===== src/rtl/pipe_ctrl_pkg.sv =====
// Shared definitions for the pipeline controller: stall bus layout, FSM
// encodings, exception vector and the stall hold patterns.
package pipe_ctrl_pkg;

  localparam int STALL_BUS_W = 5;
  typedef logic [STALL_BUS_W-1:0] stall_bus_t;  // STALL_BUS (4:0)

  typedef enum logic [1:0] {
    IDLE     = 2'd0,
    WAIT_BUS = 2'd1,
    FLUSH    = 2'd2
  } state_e;

  localparam logic [31:0] EXC_HANDLER_ADDR = 32'hBFC0_0380;

  // Bit i holds stage i; a 1 followed by a 0 injects a bubble after stage i.
  localparam stall_bus_t STALL_ALL  = 5'b11111;
  localparam stall_bus_t STALL_EXE  = 5'b00111;
  localparam stall_bus_t STALL_ID   = 5'b00011;
  localparam stall_bus_t STALL_IF   = 5'b00001;
  localparam stall_bus_t STALL_NONE = 5'b00000;

endpackage


===== src/rtl/pipe_ctrl.sv =====
// Pipeline stall encoder and exception redirect FSM for the 5-stage core.
// Optional stall performance counter enabled by defining PIPE_STALL_CNT_EN.
module pipe_ctrl
  import pipe_ctrl_pkg::*;
(
  input  logic        cpu_clk_50M,
  input  logic        cpu_rst_n,
  input  logic        if_busy,
  input  logic        mem_busy,
  input  logic        id_stallreq,
  input  logic        exe_stallreq,
  input  logic        exc_valid,
  input  logic        exc_eret,
  input  logic [31:0] cp0_epc,
  output logic [4:0]  stall,
  output logic        mem_stop_wb,
  output logic        flush,
  output logic [31:0] new_pc,
  output logic [31:0] stall_cycles
);

  state_e      state_r;
  state_e      next_state_s;
  logic [31:0] target_r;
  logic [31:0] next_target_s;
  logic        flush_r;
  logic [31:0] new_pc_r;
  stall_bus_t  stall_s;
  logic        bus_idle_s;

  assign bus_idle_s = !if_busy && !mem_busy;

  // Next-state and redirect-target capture; only IDLE accepts a new exception.
  always_comb begin
    next_state_s  = state_r;
    next_target_s = target_r;
    case (state_r)
      IDLE: begin
        if (exc_valid) begin
          next_target_s = exc_eret ? cp0_epc : EXC_HANDLER_ADDR;
          next_state_s  = bus_idle_s ? FLUSH : WAIT_BUS;
        end else begin
          next_state_s  = IDLE;
        end
      end
      WAIT_BUS: begin
        if (bus_idle_s) begin
          next_state_s = FLUSH;
        end else begin
          next_state_s = WAIT_BUS;
        end
      end
      FLUSH:   next_state_s = IDLE;
      default: next_state_s = IDLE;
    endcase
  end

  // State, target and registered redirect outputs, valid exactly in FLUSH.
  always_ff @(posedge cpu_clk_50M or negedge cpu_rst_n) begin
    if (!cpu_rst_n) begin
      state_r  <= IDLE;
      target_r <= 32'h0;
      flush_r  <= 1'b0;
      new_pc_r <= 32'h0;
    end else begin
      state_r  <= next_state_s;
      target_r <= next_target_s;
      flush_r  <= (next_state_s == FLUSH);
      new_pc_r <= (next_state_s == FLUSH) ? next_target_s : 32'h0;
    end
  end

  // Stall priority encoder; a pending redirect freezes the whole pipe.
  always_comb begin
    stall_s = STALL_NONE;
    if (!cpu_rst_n) begin
      stall_s = STALL_NONE;
    end else if (state_r != IDLE) begin
      stall_s = STALL_ALL;
    end else if (mem_busy) begin
      stall_s = STALL_ALL;
    end else if (exe_stallreq) begin
      stall_s = STALL_EXE;
    end else if (id_stallreq) begin
      stall_s = STALL_ID;
    end else if (if_busy) begin
      stall_s = STALL_IF;
    end else begin
      stall_s = STALL_NONE;
    end
  end

  assign stall       = stall_s;
  assign mem_stop_wb = stall_s[4];
  assign flush       = flush_r;
  assign new_pc      = new_pc_r;

`ifdef PIPE_STALL_CNT_EN
  logic [31:0] stall_cnt_r;

  // Count every edge on which any stage is held; wraps naturally at 2^32.
  always_ff @(posedge cpu_clk_50M or negedge cpu_rst_n) begin
    if (!cpu_rst_n) begin
      stall_cnt_r <= 32'h0;
    end else if (stall_s != STALL_NONE) begin
      stall_cnt_r <= stall_cnt_r + 32'd1;
    end else begin
      stall_cnt_r <= stall_cnt_r;
    end
  end

  assign stall_cycles = stall_cnt_r;
`else
  assign stall_cycles = 32'h0;
`endif

endmodule


===== config.mk =====
export PLATFORM = ihp-sg13g2
export DESIGN_NAME = pipe_ctrl
export DESIGN_NICKNAME = d
export VERILOG_FILES = /design/src/rtl/pipe_ctrl_pkg.sv /design/src/rtl/pipe_ctrl.sv
export SDC_FILE = /design/constraint.sdc
export NUM_CORES = 1
export LEC_CHECK = 0
export ABC_AREA = 1
export BUFFER_PORTS_ARGS = -buffer_cell sg13g2_buf_2
export CAP_MARGIN = 25
export CORE_MARGIN = 17
export CORE_UTILIZATION = 54
export CTS_CLUSTER_SIZE = 6
export DETAILED_ROUTE_END_ITERATION = 12
export PLACE_DENSITY = 0.87
export SYNTH_ARGS = -nofsm -noshare
export SYNTH_HDL_FRONTEND = slang
export SYNTH_SLANG_ARGS = --single-unit
export TNS_END_PERCENT = 100

===== constraint.sdc =====
create_clock -name cpu_clk_50M -period 1.6 [get_ports cpu_clk_50M]
set_clock_uncertainty 0.2 [all_clocks]
set_input_delay 0.08 -clock cpu_clk_50M [delete_from_list [all_inputs] [get_ports cpu_clk_50M]]
set_output_delay 0.08 -clock cpu_clk_50M [all_outputs]
set_load 0.005 [all_outputs]

* Word-level counts from Yosys, hierarchy flattened
Cells that the tools add are included.
** Cells by class
- Equal/unequal tests :: 2
- Reductions and logical operators :: 5
- Muxes and demuxes :: 13
** Operators with widths (count)
- 2-to-1 mux 32 bit :: 4
- 2-to-1 mux 5 bit :: 3
- 2-to-1 mux 2 bit :: 3
- case mux 2 bit (2 select lines) :: 1
- 2-to-1 mux 3 bit :: 1
- equality test 2 x 1 -> 1 bit, second input constant :: 1
- equality test 2 bit, second input constant :: 1
- logical NOT 1 bit :: 2
- logical NOT 2 bit :: 1
- nonzero test 2 bit :: 1
- logical AND 1 bit :: 1
- 2-to-1 mux 1 bit :: 1
** Storage, ports and cells
- Bits of input ports :: 40
- Flip-flop bits (word level) :: 67
- Output and inout bits :: 71

* Longest topological paths before layout
Gate-level depths: netlist (run 1).
- Depth in word-level cells :: 7
- Depth in mapped cells :: 7
- Mapped depth without buffers :: 6

* Worst setup path before layout (run 1)
No wires, ideal clock.
- Path type :: reg-to-reg
- From :: reg flush (netlist name)
- To :: reg new_pc_r[16] (netlist: new_pc[16])
- Clock period less this slack :: 946 ps
- Cell stages (with the launch flop) :: 7
- Arrival time :: 620 ps
- Required time :: 1274 ps
- Slack :: 654 ps
- Path through :: dfrbpq_1 nor2_2 nand2_2 inv_4 buf_8 nand2b_1 a21oi_1
** RTL lines
- to (signal assigned) :: line pipe_ctrl.sv:69 : new_pc_r <= (next_state_s == FLUSH) ? next_target_s : 32'h0;
- to (decl) :: line pipe_ctrl.sv:27 : logic [31:0] new_pc_r;

* Worst setup path in the final report (run 1)
- From :: in if_busy
- To :: reg new_pc_r[26] (netlist: new_pc[26])
** Between the ends
- Word-level cells in the longest chain between the ends :: 7
** RTL lines
- from (decl) :: line pipe_ctrl.sv:8 : input logic if_busy,
- logical NOT 1 bit * :: line pipe_ctrl.sv:31 : assign bus_idle_s = !if_busy && !mem_busy;
- logical AND 1 bit * :: line pipe_ctrl.sv:31
- 2-to-1 mux 2 bit * :: line pipe_ctrl.sv:41, pipe_ctrl.sv:47
- 2-to-1 mux 2 bit :: line pipe_ctrl.sv:39 : if (exc_valid) begin
- case mux 2 bit (2 select lines) * :: line pipe_ctrl.sv:37 : case (state_r)
- equality test 2 bit * :: line pipe_ctrl.sv:69
- 2-to-1 mux 32 bit * :: line pipe_ctrl.sv:69
Every way passes the cells marked *; elsewhere a longest branch is shown, timed or not.

==> metrics.cfg, run 1 <==
[status]
status=finished with violations
violations=fanout limit

[drt]
drc=0
drtIter0Drc=316
postRouteAntennaNets=0
drt-pass1-iter-count=4
wl_um=13100
post_drt_via_cell_ratio=5.43
via_count=2586
post_drt_wl_per_cell_um=27.5

[synthesis]
synth.avg_cell_area_um2=16.7
yosys_register_bits=66
netlist_instances=307
ys_warn_count=1
yosysUniqueCellTypes=16
seq_area_frac_synth=0.631
syn_area_mm2=0.00512

[placed_design]
placed_cell_area_mm2=0.00587
io_buffers=78
finalWeightedCongestion=0.558
hpwlAfterDp_um=7850

[grt]
grt-busiest-layer=Metal2
grt_pass1_wl_um=19600
grt_max_degree=17
grt_pass1_vias=2603
grt_antenna_before_repair=0
metal3_usage=0.147
use_metal2=0.289
overflow=0
metal4_usage=0.00626
grt_use_total=0.106

[critical_path]
cp_slowest_stage_delay_ns=0.40
crit_arrival_ns=1.50
startpoint=if_busy
path_cells=dlygate4sd3_1 -> buf_2 -> nor2_1 -> dlygate4sd3_1 -> nand2_2 -> buf_1 -> buf_1 -> nor2_1
cp-end-kind=register
r2r_slack_ns=0.23
r2r_start=flush$_DFF_PN0_
required_ns=1.60
crit_path_top_delay_cell=dlygate4sd3_1
crit_type=in -> reg
critical_path.reg2reg.endpoint=new_pc[13]$_DFF_PN0_
critPathMaxFanout=7
r2r_cells=6
startpoint_type=input port

[cts]
clock_latency_ns=0.33
tritoncts=done
path_clk_slew_ns=0.03
cts_root_buffer=buf_4
cts_made_buffers=17
htree_levels=4
post-cts-setup-buffers=0
cts_buffer_depth=2
clock-sinks=66

[floorplan]
n_tap_cell=0
die-area_mm2=0.0173
ioPinCount=111
rows=25
die_width_um=131
chipHeight_um=131
core_area_mm2=0.00916
start_util=0.559

[sta]
tightest_slew_ns=0.273
relSlewSlack=0.891
max_freq_ghz=0.664
rsz0062_at_grt=no
post-route-period-util=0.941
final_max_slew_viol_count=0
holdWs_ns=0.0114
hold_violations=0
fanout_violations=1
tns_ns=0
setup_violations=0
min_period_ns=1.51

[power_and_ir_drop]
ir_drop_mv=5.98
p_leak_nw=198
power_density_mw_per_mm2=591
p_total_mw=4.21

[final_layout]
finalInstanceArea_mm2=0.00712
diodes=0
layout-drive-gt1-share=0.216
fin_util=0.777
syn2layout_area_growth_pct=38.9
nNetsFinal=504

[job]
max-cap-violations=0

[min_path]
hold_path.class=in -> reg
holdCritStartpoint=exc_eret
min_to=target_r[8]$_DFF_PN0_
whs_path_depth=6

## layer usage
layer | routed length [um] | share of wire | vias to the layer above
Metal1 | - | - | 1243
Metal2 | 6980 | 0.53 | 1224
Metal3 | 5210 | 0.40 | 119
Metal4 | 880 | 0.067 | 0
Metal5 | 0 | 0 | -
## report_power, final
group | switching, mW | internal, mW
logic | 0.232 | 0.206
clock network | 0.513 | 0.779
registers | 0.0385 | 2.44
total | 0.784 | 3.43
## through the flow
| stage | setup slack, ns | instances |
|---|---|---|
| after floorplan | 0.654 | 338 |
| after global placement | 0.431 | 397 |
| after detailed placement | 0.369 | 397 |
| after CTS | 0.156 | 476 |
| after global routing | 0.0279 | 476 |
| final | 0.0948 | 476 |
## final cells by class
| cell class | count | area, um2 |
|---|---|---|
| Sequential cell | 66 | 3230 |
| Fill cell | 321 | 2040 |
| Timing Repair Buffer | 153 | 1690 |
| Multi-Input combinational cell | 173 | 1370 |
| Clock buffer | 17 | 392 |
| Tie cell | 32 | 232 |
| Inverter | 21 | 120 |
| Clock inverter | 14 | 76.2 |
## critical path, delay by kind of cell
family,cells,cell delay (ns)
buffers and inverters,5,1.14
AND/OR/NAND/NOR,3,0.28
## worst max-delay path by stage
stage | end | cells after the start
2_1_floorplan | new_pc[16]$_DFF_PN0_ | 6
3_3_place_gp | new_pc[27]$_DFF_PN0_ | 7
3_5_place_dp | new_pc[24]$_DFF_PN0_ | 7
4_1_cts | new_pc[25]$_DFF_PN0_ | 8
5_1_grt | new_pc[26]$_DFF_PN0_ | 8
6_report | new_pc[26]$_DFF_PN0_ | 8
## sequential cells by signal (all words and copies together), names as in the netlist
register and flops:
new_pc 32, flush 1, state_r 1, target_r 32
## cells by family (layout without fill, tap and decap cells)
family,after synthesis,after routing,synth area share
compound gates,22,22,0.0390
other cells,1,32,0.00142
buf+inv,67,205,0.100
flops,66,66,0.631
simple gates,151,151,0.228
## cells in the final DEF (no fill, tap or decap), types with 2 or more instances in the layout
| master | synthesis | final |
|---|---|---|
| a21oi_1 | 22 | 22 |
| buf_1 | 40 | 23 |
| buf_2 | 2 | 82 |
| buf_8 | 3 | 16 |
| dfrbpq_1 | 66 | 66 |
| dlygate4sd3_1 | 0 | 48 |
| inv_1 | 20 | 34 |
| nand2_1 | 88 | 88 |
| nand2_2 | 2 | 2 |
| nand2b_1 | 32 | 32 |
| nand3_1 | 2 | 2 |
| nor2_1 | 25 | 25 |
| tielo | 1 | 32 |
## timing repair
item / in CTS / in global routing
resized for setup: 0 / 0
endpoints found under the hold margin: 80 / 0
hold buffers: 48 / 0
setup endpoints to repair: 0 / 0
## cells in the mapped netlist (all sizes together)
library cell / n / area share
inv: 21 / 0.023
nor2b: 1 / 0.0018
a21oi: 22 / 0.039
nor2: 26 / 0.038
nand2b: 32 / 0.057
dfrbpq: 66 / 0.63
nand3: 2 / 0.0035
buf: 46 / 0.077
tielo: 1 / 0.0014
nand2: 90 / 0.13
Note: power is estimated with default switching activity, not from simulation.
==> run 2, diff against run 1 <==
==> constraint.sdc (replaced) <==
create_clock -name cpu_clk_50M -period 1.6 [get_ports cpu_clk_50M]
set_clock_uncertainty 0.2 [all_clocks]
set_input_delay 0.16 -clock cpu_clk_50M [delete_from_list [all_inputs] [get_ports cpu_clk_50M]]
set_output_delay 0.16 -clock cpu_clk_50M [all_outputs]
set_load 0.005 [all_outputs]
==> run 2 against run 1 <==
- the flow still finishes with violations (fanout limit)
- design area fell by 1.5%
- via count fell by 2.9%
- power shrank 1.4%
- register-to-register slack improved by 0.03 ns
- highest routed layer is now Metal5
- count of clock-buffer cells in the layout stayed put
- sequential cell count stayed put
==> metrics.cfg, run 2 (synthesized netlist as in run 1, its figures left out) <==
[status]
status=finished with violations
violations=fanout limit

[sta]
setup_violations=0  ; unchanged
fanout_violations=1  ; unchanged
hold_violations=0  ; unchanged
min_period_ns=1.56  ; +0.0594 ns
holdWs_ns=0.107  ; +0.0951 ns
tns_ns=0  ; unchanged
max_freq_ghz=0.639  ; -3.8%
final_max_slew_viol_count=0  ; unchanged
rsz0062_at_grt=no
relSlewSlack=0.905  ; +0.0138
post-route-period-util=0.978  ; +0.0371
tightest_slew_ns=0.239  ; -0.0346 ns

[drt]
post_drt_wl_per_cell_um=25.5  ; -7.1%
wl_metal4_um=667  ; -24%
postRouteAntennaNets=0  ; unchanged
drt-pass1-iter-count=4  ; unchanged
wl_um=12000  ; -8.3%
drtIter0Drc=185  ; -41%
route.metal3.wl_um=4870  ; -6.5%
drc=0  ; unchanged
via_count=2511  ; -2.9%
post_drt_via_cell_ratio=5.34  ; -1.7%
wl_metal2_um=6430  ; -7.9%

[min_path]
min_to=target_r[30]$_DFF_PN0_
hold_path.class=reg -> reg
whs_path_depth=2  ; -4
holdCritStartpoint=target_r[30]$_DFF_PN0_

[final_layout]
nFillCells=335  ; +4.4%
regArea_mm2=0.00323  ; unchanged
multi_input_area_mm2=0.00137  ; unchanged
diodes=0  ; unchanged
layout-drive-gt1-share=0.217  ; +0.000635
nNetsFinal=498  ; -1.2%
syn2layout_area_growth_pct=36.8
final_common_cell=nand2_1
final_cell_mix=nand2_1 (88), buf_2 (81), dfrbpq_1 (66), dlygate4sd3_1 (41), inv_1 (34)
finalInstanceArea_mm2=0.00701  ; -1.5%
fin_util=0.765  ; -0.0119

[placed_design]
finalWeightedCongestion=0.555  ; -0.50%
io_buffers=78  ; unchanged
placed_cell_area_mm2=0.00587  ; about the same
hpwlAfterDp_um=7670  ; -2.3%

[power_and_ir_drop]
ir_drop_mv=3.08  ; -48%
power_density_mw_per_mm2=592  ; +0.13%
p_leak_nw=199  ; +0.82%

[critical_path]
required_ns=1.59  ; about the same
r2r_start=flush$_DFF_PN0_
r2r_cells=8  ; +2
crit_arrival_ns=1.55  ; +0.05 ns
r2r_slack_ns=0.26  ; +0.03 ns
crit_type=in -> reg
critPathMaxFanout=7  ; unchanged
startpoint_type=input port
critical_path.reg2reg.endpoint=new_pc[27]$_DFF_PN0_
cp-end-kind=register

[cts]
cts_buffer_depth=2  ; unchanged
clock_latency_ns=0.32  ; about the same
cts_made_buffers=17  ; unchanged
tritoncts=done
htree_levels=4  ; unchanged
post-cts-setup-buffers=0  ; unchanged
cts_root_buffer=buf_4
clock-sinks=66  ; unchanged
path_clk_slew_ns=0.03  ; about the same

[grt]
overflow=0  ; unchanged
grt_pass1_wl_um=18400  ; -6.1%
grt_use_total=0.0977  ; -0.00809
grt_max_degree=17  ; unchanged
grt_antenna_before_repair=0  ; unchanged
grt_pass1_vias=2579  ; -0.92%

[floorplan]
n_tap_cell=0  ; unchanged
chipHeight_um=131  ; unchanged
die_width_um=131  ; unchanged
die-area_mm2=0.0173  ; unchanged
start_util=0.559  ; unchanged
rows=25  ; unchanged
ioPinCount=111  ; unchanged
core_area_mm2=0.00916  ; unchanged

[job]
max-cap-violations=0  ; unchanged

==> run 2: changes by cell type in the layout (fill, tap and decap cells not counted), sizes merged <==
cell         delta
dlygate4sd3     -7
buf             +1
==> run 2: metrics by stage <==
step                      worst slack [ns]  power [mW]  std cells
after global placement               0.406        2.80        398
after floorplan                      0.654        2.69        338
after CTS                            0.134        4.12        470
after global routing               0.00956        4.29        470
after detailed placement             0.338        2.82        398
final                               0.0354        4.15        470
==> run 2: worst max-delay path by stage <==
stage	start	end	slack (ns)
final	if_busy	new_pc[2]$_DFF_PN0_	0.04
after global routing	if_busy	new_pc[2]$_DFF_PN0_	0.01
after CTS	if_busy	new_pc[14]$_DFF_PN0_	0.13
after detailed placement	flush$_DFF_PN0_	target_r[22]$_DFF_PN0_	0.34
after global placement	exc_valid	new_pc[13]$_DFF_PN0_	0.41
after floorplan	flush$_DFF_PN0_	new_pc[16]$_DFF_PN0_	0.65
==> run 2: cell type report <==
class	instances	share of cell area
inverters	21	0.0171
tie cells	32	0.0331
repair buffers	147	0.226
clock buffers	17	0.0559
clock inverters	14	0.0109
multi-input cells	173	0.195
flip-flops and latches	66	0.461
==> run 2: critical path, cell delays in order <==
cell and delay, ns:
dlygate4sd3_1 0.36, buf_2 0.08, nor2_1 0.06, dlygate4sd3_1 0.42
nand2_2 0.16, buf_1 0.18, a21oi_1 0.11
==> run 2: report_power, final <==
group          switching, mW  total, mW  internal, mW
sequential            0.0330       2.47          2.44
clock                  0.484       1.26         0.778
combinational          0.220      0.415         0.194
==> run 2: repair_timing <==
| item | 4_1_cts | 5_1_grt |
|---|---|---|
| hold buffers | 41 | 0 |
| endpoints found under the hold margin | 70 | 0 |
| gates resized for setup | 0 | 1 |
| endpoints found under the setup margin | 0 | 1 |
==> run 2: layer usage <==
metal | part of all wire | vias to the layer above | track usage
Metal5 | 0.0017 | - | 0
Metal4 | 0.056 | 2 | 0.00681
Metal3 | 0.41 | 101 | 0.137
Metal2 | 0.54 | 1176 | 0.264
Metal1 | - | 1232 | -
==> run 3, diff against run 2 <==
--- a/config.mk
+++ b/config.mk
@@ -6,6 +6,7 @@
 export NUM_CORES = 1
 export LEC_CHECK = 0
 export ABC_AREA = 1
+export ABC_CLOCK_PERIOD_IN_PS = 1900
 export BUFFER_PORTS_ARGS = -buffer_cell sg13g2_buf_2
 export CAP_MARGIN = 25
 export CORE_MARGIN = 17
==> constraint.sdc (replaced) <==
create_clock -name cpu_clk_50M -period 1.9 [get_ports cpu_clk_50M]
set_clock_uncertainty 0.2 [all_clocks]
set_input_delay 0.19 -clock cpu_clk_50M [delete_from_list [all_inputs] [get_ports cpu_clk_50M]]
set_output_delay 0.19 -clock cpu_clk_50M [all_outputs]
set_load 0.005 [all_outputs]
==> run 3 against run 2 <==
- the flow still finishes with violations (fanout limit)
- first-iteration DRC count increased by 66%
- register-to-register slack gained 0.23 ns
- global-route usage up 0.32 points
- count of clock-buffer cells in the layout did not move
- critical path type unchanged
- sequential power fell by 16%
- design area rose by 0.34%
- critical path depth stayed put
- routed wire length up 3.3%
- via count rose by 0.12%
- sequential cell count is the same
- power decreased by 15%
- die area is the same
- largest cell class unchanged
==> metrics.cfg, run 3 (synthesized netlist as in run 1, its figures left out) <==
[status]
status=finished with violations
violations=fanout limit

[grt]
grt_pass1_vias=2512  ; -2.6%
grt_max_degree=17  ; unchanged
grt_pass1_wl_um=18700  ; +1.6%
grt_antenna_before_repair=0  ; unchanged
overflow=0  ; unchanged
grt_use_total=0.101  ; +0.00316

[floorplan]
die-area_mm2=0.0173  ; unchanged
ioPinCount=111  ; unchanged
start_util=0.559  ; unchanged
core_area_mm2=0.00916  ; unchanged
n_tap_cell=0  ; unchanged
chipHeight_um=131  ; unchanged
die_width_um=131  ; unchanged
rows=25  ; unchanged

[cts]
cts_hold_buf=44  ; +7.3%
htree_levels=4  ; unchanged
cts_root_buffer=buf_4
tritoncts=done
cts_resized=0  ; unchanged
post-cts-setup-buffers=0  ; unchanged
clock_latency_ns=0.33  ; about the same
path_clk_slew_ns=0.04  ; about the same
cts_buffer_depth=2  ; unchanged
cts_made_buffers=17  ; unchanged
clock-sinks=66  ; unchanged

[drt]
postRouteAntennaNets=0  ; unchanged
drt-pass1-iter-count=4  ; unchanged
post_drt_via_cell_ratio=5.35  ; +0.12%
drtIter0Drc=308  ; +66%
post_drt_wl_per_cell_um=26.4  ; +3.3%
drc=0  ; unchanged
wl_metal2_um=6680  ; +3.9%
route.metal3.wl_um=4890  ; +0.23%
wl_um=12400  ; +3.3%
via_count=2514  ; +0.12%
wl_metal4_um=821  ; +23%

[final_layout]
syn2layout_area_growth_pct=37.3
layout-drive-gt1-share=0.213  ; -0.00426
nNetsFinal=498  ; unchanged
final_cell_mix=nand2_1 (88), buf_2 (79), dfrbpq_1 (66), dlygate4sd3_1 (44), inv_1 (34)
diodes=0  ; unchanged
final_common_cell=nand2_1
nFillCells=344  ; +2.7%
fin_util=0.768  ; +0.00257

[power_and_ir_drop]
pwr-share-clk=0.304  ; about the same
pwr-share-comb=0.102  ; +0.002
switching_share=0.180  ; +0.00274
p_sw_mw=0.633  ; -14%
p_seq_frac=0.594  ; -0.002
p_leak_nw=197  ; -1.0%
p_int_mw=2.88  ; -16%
power_density_mw_per_mm2=499  ; -16%
ir_drop_mv=4.01  ; +30%

[sta]
tightest_slew_ns=0.236  ; -0.00258 ns
relSlewSlack=0.906  ; +0.00103
hold_violations=0  ; unchanged
max_freq_ghz=0.548
fanout_violations=1  ; unchanged
post-route-period-util=0.960
rsz0062_at_grt=no
tns_ns=0  ; unchanged
setup_violations=0  ; unchanged
min_period_ns=1.82
final.setup.worst_slack_ns=0.0761  ; +0.0408 ns
final_max_slew_viol_count=0  ; unchanged

[critical_path]
startpoint_type=input port
cp_slowest_stage_delay_ns=0.46  ; +0.04 ns
cpLargestDelayFamily=buffers and inverters
required_ns=1.88  ; +0.29 ns
critPathBufInv=4  ; unchanged
r2r_cells=7  ; -1
r2r_slack_ns=0.49  ; +0.23 ns
worst_path_most_repeated_cell=dlygate4sd3_1
crit_arrival_ns=1.81  ; +0.26 ns
path_cells=dlygate4sd3_1 -> buf_2 -> nor2_1 -> dlygate4sd3_1 -> nand2_2 -> dlygate4sd3_1 -> a21oi_1
startpoint=if_busy
critical_path.reg2reg.endpoint=new_pc[16]$_DFF_PN0_
cp-end-kind=register
crit_type=in -> reg
r2r_start=state_r[0]$_DFF_PN0_
critPathMaxFanout=4  ; -3
crit_path_top_delay_cell=dlygate4sd3_1

[placed_design]
pre_cts_ws_ns=0.567  ; +0.229 ns
hpwlAfterDp_um=7740  ; +0.93%
finalWeightedCongestion=0.552  ; -0.41%
io_buffers=78  ; unchanged

[min_path]
hold_path.class=in -> async

[job]
max-cap-violations=0  ; unchanged

-- run 3: cell count changes in the layout (fill, tap and decap cells not counted) --
cell           before  now
dlygate4sd3_1      41   44
buf_2              81   79
buf_1              25   24
-- run 3: metrics by stage --
step	total power, mW	hold slack [ns]	cell area, um2	std cells
floorplan	2.27	0.0743	5350	338
global placement	2.36	0.0846	5850	395
detailed placement	2.37	0.0869	5850	395
CTS	3.47	0.0467	7030	470
global route	3.62	0.0491	7030	470
finish	3.51	0.0721	7030	470
-- run 3: layout make-up --
class,instances,area (um2),area share
Clock inverter,14,76.2,0.0108
Tie cell,32,232,0.0330
Multi-Input combinational cell,173,1370,0.195
Sequential cell,66,3230,0.460
Clock buffer,17,392,0.0557
Inverter,21,120,0.0170
Timing Repair Buffer,147,1610,0.229
-- run 3: power groups by stage --
stage	Clock (mW)	Combinational, mW	Sequential (mW)
finish	1.07	0.358	2.08
global route	1.14	0.394	2.09
CTS	1.06	0.336	2.08
detailed placement	0	0.276	2.10
global placement	0	0.264	2.09
floorplan	0	0.173	2.09
-- run 3: how the worst max path moves through the flow --
stage               slack (ns)  cells after the start              endpoint
floorplan                 0.95                      6  new_pc[16]$_DFF_PN0_
global placement          0.63                      7   new_pc[6]$_DFF_PN0_
detailed placement        0.57                      7   new_pc[5]$_DFF_PN0_
global route              0.06                      7   new_pc[4]$_DFF_PN0_
finish                    0.08                      7   new_pc[4]$_DFF_PN0_
CTS                       0.18                      7   new_pc[4]$_DFF_PN0_
-- run 3: layer usage --
layer / share of wire / global-route usage
Metal2: 0.54 / 0.291
Metal3: 0.39 / 0.130
Metal4: 0.066 / 0.00517
Metal5: 0 / 0
